==> src/rtl/fp_to_int.sv <==
// Three-stage FP32 -> signed INT32 converter (vfcvt.x.f) with RNE/RTZ rounding,
// saturation and invalid/inexact flags; the whole pipeline freezes on output backpressure.
module fp_to_int #(
    parameter int unsigned TAG_W = 5
) (
    input  logic             clk,
    input  logic             reset,
    input  logic             in_valid,
    output logic             in_ready,
    input  logic [31:0]      in_data,
    input  logic             in_rm,
    input  logic [TAG_W-1:0] in_tag,
    output logic             out_valid,
    input  logic             out_ready,
    output logic [31:0]      out_data,
    output logic             out_nv,
    output logic             out_nx,
    output logic [TAG_W-1:0] out_tag
);

    logic stall;
    assign stall    = out_valid & ~out_ready;
    assign in_ready = ~stall;

    // ---------------- S1: unpack / classify ----------------
    logic [7:0]        in_exp;
    logic [22:0]       in_frac;
    assign in_exp  = in_data[30:23];
    assign in_frac = in_data[22:0];

    logic              s1_valid;
    logic              s1_sign;
    logic              s1_zero;
    logic              s1_special;
    logic              s1_frac_nz;
    logic [23:0]       s1_mant;
    logic signed [9:0] s1_e;
    logic              s1_rm;
    logic [TAG_W-1:0]  s1_tag;

    // ---------------- S2: align ----------------
    logic [2:0]  sh_l;
    logic [4:0]  sh_r;
    logic [55:0] wide;
    logic [31:0] a_mag;
    logic        a_g;
    logic        a_s;
    logic        a_ovf;

    assign sh_l = s1_e[2:0] + 3'd1;   // (e - 23) mod 8
    assign sh_r = 5'd23 - s1_e[4:0];
    assign wide = {8'b0, s1_mant, 24'b0} >> sh_r;

    always_comb begin
        a_mag = '0;
        a_g   = 1'b0;
        a_s   = 1'b0;
        a_ovf = 1'b0;
        if (s1_e >= 10'sd31) begin
            // -2^31 exactly is the one representable value with e == 31
            if (s1_e == 10'sd31 && s1_sign && !s1_frac_nz)
                a_mag = 32'h8000_0000;
            else
                a_ovf = 1'b1;
        end else if (s1_e >= 10'sd23) begin
            a_mag = {8'b0, s1_mant} << sh_l;
        end else if (s1_e >= 10'sd0) begin
            a_mag = wide[55:24];
            a_g   = wide[23];
            a_s   = |wide[22:0];
        end else if (s1_e == -10'sd1) begin
            a_g = 1'b1;
            a_s = s1_frac_nz;
        end else begin
            a_s = 1'b1;
        end
    end

    logic              s2_valid;
    logic              s2_sign;
    logic              s2_zero;
    logic              s2_special;
    logic              s2_frac_nz;
    logic [31:0]       s2_mag;
    logic              s2_g;
    logic              s2_s;
    logic              s2_ovf;
    logic              s2_rm;
    logic [TAG_W-1:0]  s2_tag;

    // ---------------- S3: round / negate / saturate ----------------
    logic        inc;
    logic [32:0] rounded;
    logic        too_big;
    logic [31:0] sat_val;
    logic [31:0] r_data;
    logic        r_nv;
    logic        r_nx;

    assign inc     = ~s2_rm & s2_g & (s2_s | s2_mag[0]);
    assign rounded = {1'b0, s2_mag} + {32'b0, inc};
    assign too_big = s2_ovf | (s2_sign ? (rounded > 33'h0_8000_0000)
                                       : (rounded >= 33'h0_8000_0000));
    assign sat_val = s2_sign ? 32'h8000_0000 : 32'h7FFF_FFFF;

    always_comb begin
        r_data = s2_sign ? (~rounded[31:0] + 32'd1) : rounded[31:0];
        r_nv   = 1'b0;
        r_nx   = s2_g | s2_s;
        if (s2_special) begin
            r_data = s2_frac_nz ? 32'h7FFF_FFFF : sat_val;
            r_nv   = 1'b1;
            r_nx   = 1'b0;
        end else if (s2_zero) begin
            r_data = '0;
            r_nx   = s2_frac_nz;
        end else if (too_big) begin
            r_data = sat_val;
            r_nv   = 1'b1;
            r_nx   = 1'b0;
        end
    end

    // ---------------- pipeline registers ----------------
    always_ff @(posedge clk) begin
        if (reset) begin
            s1_valid   <= 1'b0;
            s1_sign    <= 1'b0;
            s1_zero    <= 1'b0;
            s1_special <= 1'b0;
            s1_frac_nz <= 1'b0;
            s1_mant    <= '0;
            s1_e       <= '0;
            s1_rm      <= 1'b0;
            s1_tag     <= '0;
            s2_valid   <= 1'b0;
            s2_sign    <= 1'b0;
            s2_zero    <= 1'b0;
            s2_special <= 1'b0;
            s2_frac_nz <= 1'b0;
            s2_mag     <= '0;
            s2_g       <= 1'b0;
            s2_s       <= 1'b0;
            s2_ovf     <= 1'b0;
            s2_rm      <= 1'b0;
            s2_tag     <= '0;
            out_valid  <= 1'b0;
            out_data   <= '0;
            out_nv     <= 1'b0;
            out_nx     <= 1'b0;
            out_tag    <= '0;
        end else if (!stall) begin
            s1_valid   <= in_valid;
            s1_sign    <= in_data[31];
            s1_zero    <= (in_exp == 8'h00);
            s1_special <= (in_exp == 8'hFF);
            s1_frac_nz <= |in_frac;
            s1_mant    <= {1'b1, in_frac};
            s1_e       <= $signed({2'b00, in_exp}) - 10'sd127;
            s1_rm      <= in_rm;
            s1_tag     <= in_tag;

            s2_valid   <= s1_valid;
            s2_sign    <= s1_sign;
            s2_zero    <= s1_zero;
            s2_special <= s1_special;
            s2_frac_nz <= s1_frac_nz;
            s2_mag     <= a_mag;
            s2_g       <= a_g;
            s2_s       <= a_s;
            s2_ovf     <= a_ovf;
            s2_rm      <= s1_rm;
            s2_tag     <= s1_tag;

            out_valid  <= s2_valid;
            out_data   <= r_data;
            out_nv     <= r_nv;
            out_nx     <= r_nx;
            out_tag    <= s2_tag;
        end
    end

endmodule

==> config.mk <==
export PLATFORM = ihp-sg13g2
export DESIGN_NAME = fp_to_int
export DESIGN_NICKNAME = d
export VERILOG_FILES = /design/src/rtl/fp_to_int.sv
export SDC_FILE = /design/constraint.sdc
export NUM_CORES = 1
export LEC_CHECK = 0
export BUFFER_PORTS_ARGS = -buffer_cell sg13g2_buf_2
export CAP_MARGIN = 20
export CORE_MARGIN = 35
export CORE_UTILIZATION = 54
export DETAILED_ROUTE_END_ITERATION = 10
export MAX_ROUTING_LAYER = Metal4
export PLACE_DENSITY = 0.74
export SETUP_SLACK_MARGIN = 0.15
export SLEW_MARGIN = 20
export SYNTH_ARGS = -nofsm -noshare
export SYNTH_HDL_FRONTEND = slang
export SYNTH_SLANG_ARGS = --single-unit
==> constraint.sdc <==
create_clock -name clk -period 4.7 [get_ports clk]
set_clock_uncertainty 0.05 [all_clocks]
set_input_delay 0.94 -clock clk [delete_from_list [all_inputs] [get_ports clk]]
set_output_delay 0.94 -clock clk [all_outputs]
set_load 0.01 [all_outputs]
==> out/results.tsv, run 1 <==
metric	value	unit
tap_cells	0	
pin_count	83	
power_density	174	nW/um^2
grt_overflow_total	0	
yosysUniqueCellTypes	34	
status	finished, violations left	
core_area	32100	sq um
maxCapViolCount	0	
n_antenna_cell	0	
ir_drop	6.85	mV
cp-start-kind	flop	
post-route-util	0.642	
ctsHoldBuffers	0	
yosysSeqAreaShare	0.360	
dp_hpwl	30700	um
syn_area_per_cell	14.7	sq um
crit_type	flop to flop	
finalHoldViolCount	0	
drive_above_1_share	0.0947	
worst_path_largest_cell_delay	0.35	ns
cp_data_required_time	4.89	ns
netlist_instances	1201	
final_nets	1489	
clk_pin_slew_worst_paths	0.03	ns
routabilityCongestion	0.670	
synth_seq_cells	130	
area_growth	16.4	%
timing.fmax	376	MHz
drv_fanout	1	
grt_util_all_layers	0.112	
cts_resized	0	
ff2ff_setup_slack	2.04	ns
avgViaCountPerCell	6.49	
wirelength	39200	um
tns	0	ns
num_rows	47	
cts-buffers-inserted	49	
worst-path-max-fanout	8	
rsz0062_at_grt	false	
wire_per_inst	27.1	um
critical_path_arrival	2.86	ns
violations	fanout limit	
worst_slew_pin_slew	0.431	ns
ys_warn_count	1	
min_period_over_period	0.566	
grt_pass1_vias	9385	
clk_latency	0.37	ns
grt_pass1_wl	60800	um
end_kind	flop	
max_slew_margin	0.828	
drc_errors	0	
drtIter0Drc	563	
worst_path_most_repeated_cell	buf_1	
cts.root.buffer_cell	buf_8	
slowest_stage	dfrbpq_1	
finalSetupViolCount	0	
cts_sinks	130	
antenna_found_initial	0	
crit_chain	buf_1 > buf_1 > buf_1 > buf_1 > nor2b_1 > a22oi_1 > a21o_1 > a21oi_1 > nor4_1 > nand4_1 > a21oi_1 > a221oi_1	
die-area	63100	sq um
htree_levels	5	
maxSlewViolCount	0	
clockBufferDepth	3	
syn_area	17700	sq um
power.leakage	825	nW
vias	9388	
min_period	2.66	ns
final_antenna_net_count	0	
drtPass1Iterations	5	
start_util	0.551	
hp-class	flop to flop	
post-cts-setup-buffers	0	
grt_max_degree	17	
die_w	251	um
portBuffers	82	
cts_tree	built	
die_h	251	um
## layout make-up
type	instances	area (sq um)
Fill cell	1699	11500
Multi-Input combinational cell	880	9880
Clock inverter	2	10.9
Clock buffer	49	1500
Inverter	48	261
Tie cell	130	943
Sequential cell	130	6370
Timing Repair Buffer	208	1660
## registers in the layout, summed over array words and instances (netlist names), 5 cells and up
register	count
out_data	32
s2_tag	5
s2_mag	32
out_tag	5
s1_e	9
s1_mant	24
s1_tag	5
## critical path: cells and delay by family, from the launching register on
kind                   cells  cell delay, ns
and+or+nand+nor            3            0.36
buffers and inverters      4            1.16
AOI/OAI and AO/OA          5            0.61
DFF                        1            0.35
## path summary, 6_finish.rpt
path | startpoint | endpoint | depth (start not counted)
worst max-delay path | s1_e[0]$_SDFFE_PP0N_ | s2_s$_SDFFE_PP0N_ | 12
worst min-delay path | s1_mant[18]$_SDFFE_PP0N_ | s1_mant[18]$_SDFFE_PP0N_ | 2
worst min register to register | s1_mant[18]$_SDFFE_PP0N_ | s1_mant[18]$_SDFFE_PP0N_ | 2
worst max register to register | s1_e[0]$_SDFFE_PP0N_ | s2_s$_SDFFE_PP0N_ | 12
## cell usage after synthesis, drive strengths merged
library cell,instances,area [sq um]
a21o,10,127
a21oi,95,862
a221oi,27,392
a22oi,57,618
and2,31,281
and3,10,127
and4,11,160
buf,142,1200
dfrbpq,130,6370
inv,48,261
mux2,48,871
mux4,41,1560
nand2,160,1160
nand2b,19,172
nand3,31,281
nand3b,4,50.8
nand4,18,196
nor2,103,751
nor2b,16,145
nor3,28,261
nor4,24,305
o21ai,92,835
or2,14,127
or3,3,38.1
or4,2,29.0
tiehi,1,7.26
xnor2,23,334
xor2,13,189
## stage by stage
| step | power, W | hold slack [ns] | area (sq um) | cells | setup slack [ns] |
|---|---|---|---|---|---|
| global route | 0.00370 | 0.253 | 20600 | 1447 | 1.83 |
| CTS | 0.00358 | 0.245 | 20600 | 1447 | 2.05 |
| global placement | 0.00215 | 0.231 | 19100 | 1396 | 2.16 |
| detailed placement | 0.00215 | 0.238 | 19100 | 1396 | 2.07 |
| floorplan | 0.00202 | 0.220 | 18700 | 1330 | 2.34 |
| finish | 0.00358 | 0.240 | 20600 | 1447 | 2.04 |
## where the power goes
part           switching, W  internal (W)  total, W
registers         0.0000348       0.00158   0.00161
logic              0.000308      0.000234  0.000542
clock network      0.000415       0.00101   0.00142
total              0.000757       0.00282   0.00358
## kinds of logic (layout without fill, tap and decap cells)
family / count (synthesis) / after routing / synth area share
flops: 130 / 130 / 0.360
mux: 89 / 89 / 0.137
buf+inv: 190 / 307 / 0.0825
other cells: 1 / 130 / 0.000410
simple gates: 474 / 474 / 0.231
compound gates: 281 / 281 / 0.160
xor+xnor: 36 / 36 / 0.0295
## routing by layer
metal	global-route usage	wire length, um	up-vias
Metal3	0.124	16700	394
Metal2	0.206	20100	4253
Metal5	-	0	-
Metal4	0.00433	2480	0
Metal1	-	-	4741
## cell usage in the layout, fill, tap and decap left out
cell type and n:
and4_1 11, xor2_1 13, nand3_1 31, a21o_1 10, nor2_2 1, a21oi_1 95
buf_8 33, and3_1 10, dfrbpq_1 130, and2_1 31, nor2_1 102, xnor2_1 23
inv_1 50, nand3b_1 4, mux2_1 48, nor3_1 27, o21ai_1 92, nand4_1 18
or2_1 14, buf_16 16, nand2b_1 19, nor4_1 20, a22oi_1 57, or3_1 3
nand2_1 160, or4_1 2, mux4_1 41, buf_2 82, a221oi_1 27, buf_1 126
nor3_2 1, nor2b_1 16, tiehi 130, nor4_2 4
Power figures use the tool's default switching activity.
==> run 2: changes to the inputs <==
- clock period: 4.7 -> 2.7 ns (I/O delays scaled with it)
==> out/results.tsv, run 2 (synthesis gave the netlist of run 1 again) <==
metric	value	unit
dp_hpwl	31400	um
worst_path_most_repeated_cell	buf_1	
worst_slew_pin_slew	0.497	ns
ff2ff_setup_slack	0.34	ns
final_cells	1458	
power_density	302	nW/um^2
fill_cells	1701	
drtIter0Drc	598	
area_growth	17.0	%
ctsHoldBuffers	0	
hp-start	s1_mant[6]$_SDFFE_PP0N_	
drv_fanout	1	
antenna_found_initial	0	
cts_sinks	130	
post-cts-setup-buffers	0	
dp_cells	1407	
grt_overflow_total	0	
max_slew_margin	0.802	
vias	9460	
power.leakage	822	nW
grt_util_all_layers	0.114	
hp-class	flop to flop	
slowest_stage	and4_1	
finalHoldViolCount	0	
die-area	63100	sq um
crit_start	s2_mag[4]$_SDFFE_PP0N_	
clk_latency	0.37	ns
start_util	0.551	
end_kind	flop	
cts_resized	0	
cts.root.buffer_cell	buf_8	
r2r_cells	11	
drc_errors	0	
grt_pass1_wl	61100	um
pwr-share-seq	0.450	
avgViaCountPerCell	6.49	
violations	fanout limit	
clockBufferDepth	3	
die_h	251	um
min_period	2.36	ns
num_rows	47	
r2r-start	s2_mag[4]$_SDFFE_PP0N_	
drive_above_1_share	0.0988	
cp_data_required_time	2.87	ns
tap_cells	0	
drtPass1Iterations	5	
portBuffers	82	
crit_type	flop to flop	
final_cell_mix	160 x nand2_1, 130 x dfrbpq_1, 130 x tiehi, 130 x buf_1, 102 x nor2_1	
worst-path-max-fanout	8	
wl_metal4	2380	um
grt_max_degree	17	
crit_path_end	out_data[7]$_SDFFE_PP0N_	
tns	0	ns
routabilityCongestion	0.651	
grt_pass1_vias	9308	
crit_chain	buf_1 > nand4_1 > nor3_1 > and4_1 > o21ai_1 > a221oi_1 > or2_1 > buf_1 > buf_1 > o21ai_1 > a221oi_1	
clk_pin_slew_worst_paths	0.03	ns
status	finished, violations left	
rsz0062_at_grt	false	
n_antenna_cell	0	
final_antenna_net_count	0	
cts-buffers-inserted	49	
internal_power	0.00491	W
min_period_over_period	0.874	
final_common_cell	nand2_1	
finalSetupViolCount	0	
pin_count	83	
power_switching	0.00133	W
power_frac_comb	0.151	
maxSlewViolCount	0	
wirelength	39500	um
reg_top3	out_data: 32 flops, s2_mag: 32 flops, s1_mant: 24 flops	
cts_tree	built	
maxCapViolCount	0	
timing.fmax	424	MHz
ir_drop	8.09	mV
die_w	251	um
core_area	32100	sq um
switching_share	0.213	
cp-start-kind	flop	
r2r-end	out_data[7]$_SDFFE_PP0N_	
routed-wl-metal3	16900	um
worst_path_largest_cell_delay	0.28	ns
metal2_length	20200	um
htree_levels	5	
clkPwrFrac	0.399	
final_nets	1500	
critical_path_arrival	2.53	ns
wire_per_inst	27.1	um
[run 2: cell types whose count changed in the layout (fill, tap and decap cells not counted)]
| cell | previous run | this run |
|---|---|---|
| buf_2 | 82 | 89 |
| buf_1 | 126 | 130 |
[run 2: critical path, delay by kind of cell, from the launching register on]
kind | cells | cell delay (ns)
buffers and inverters | 3 | 0.57
and+or+nand+nor | 4 | 0.87
DFF | 1 | 0.19
AOI/OAI and AO/OA | 4 | 0.55
[run 2: layer usage]
layer	track usage	part of all wire	vias to the layer above
Metal5	-	0	-
Metal4	0.00144	0.060	0
Metal3	0.126	0.43	369
Metal2	0.211	0.51	4336
Metal1	-	-	4755
[run 2: metrics by stage]
stage	total power, W	worst slack [ns]	cell area (sq um)	utilization	hold slack [ns]
after floorplan	0.00351	0.972	18700	-	0.220
after global placement	0.00374	0.501	19200	0.597	0.232
after detailed placement	0.00375	0.433	19200	0.597	0.235
after CTS	0.00625	0.408	20700	0.644	0.239
after global routing	0.00646	0.262	20700	0.644	0.253
final	0.00625	0.340	20700	0.644	0.238
[run 2: worst min-delay path by stage]
| stage | endpoint | cells after the start | slack, ns |
|---|---|---|---|
| 2_1_floorplan | out_valid$_SDFFE_PP0N_ | 2 | 0.22 |
| 3_3_place_gp | s1_mant[15]$_SDFFE_PP0N_ | 2 | 0.23 |
| 3_5_place_dp | s1_mant[18]$_SDFFE_PP0N_ | 2 | 0.24 |
| 4_1_cts | s2_tag[1]$_SDFFE_PP0N_ | 2 | 0.24 |
| 5_1_grt | s1_mant[4]$_SDFFE_PP0N_ | 2 | 0.25 |
| 6_report | s1_mant[6]$_SDFFE_PP0N_ | 2 | 0.24 |
[run 2: power by group through the flow]
stage / logic [W] / clock network [W] / registers, W
after floorplan: 0.000711 / 0 / 0.00280
after global placement: 0.000916 / 0 / 0.00283
after detailed placement: 0.000925 / 0 / 0.00283
after CTS: 0.000931 / 0.00251 / 0.00281
after global routing: 0.00103 / 0.00261 / 0.00282
final: 0.000945 / 0.00249 / 0.00281
[run 2: area by class of cell]
class                      count  area [sq um]  area share
inverter                      48           261      0.0126
clock inverter                 2          10.9    0.000525
multi-input combinational    880          9880       0.477
clock buffer                  49          1500      0.0726
timing repair buffer         219          1750      0.0845
sequential                   130          6370       0.307
tie                          130           943      0.0455
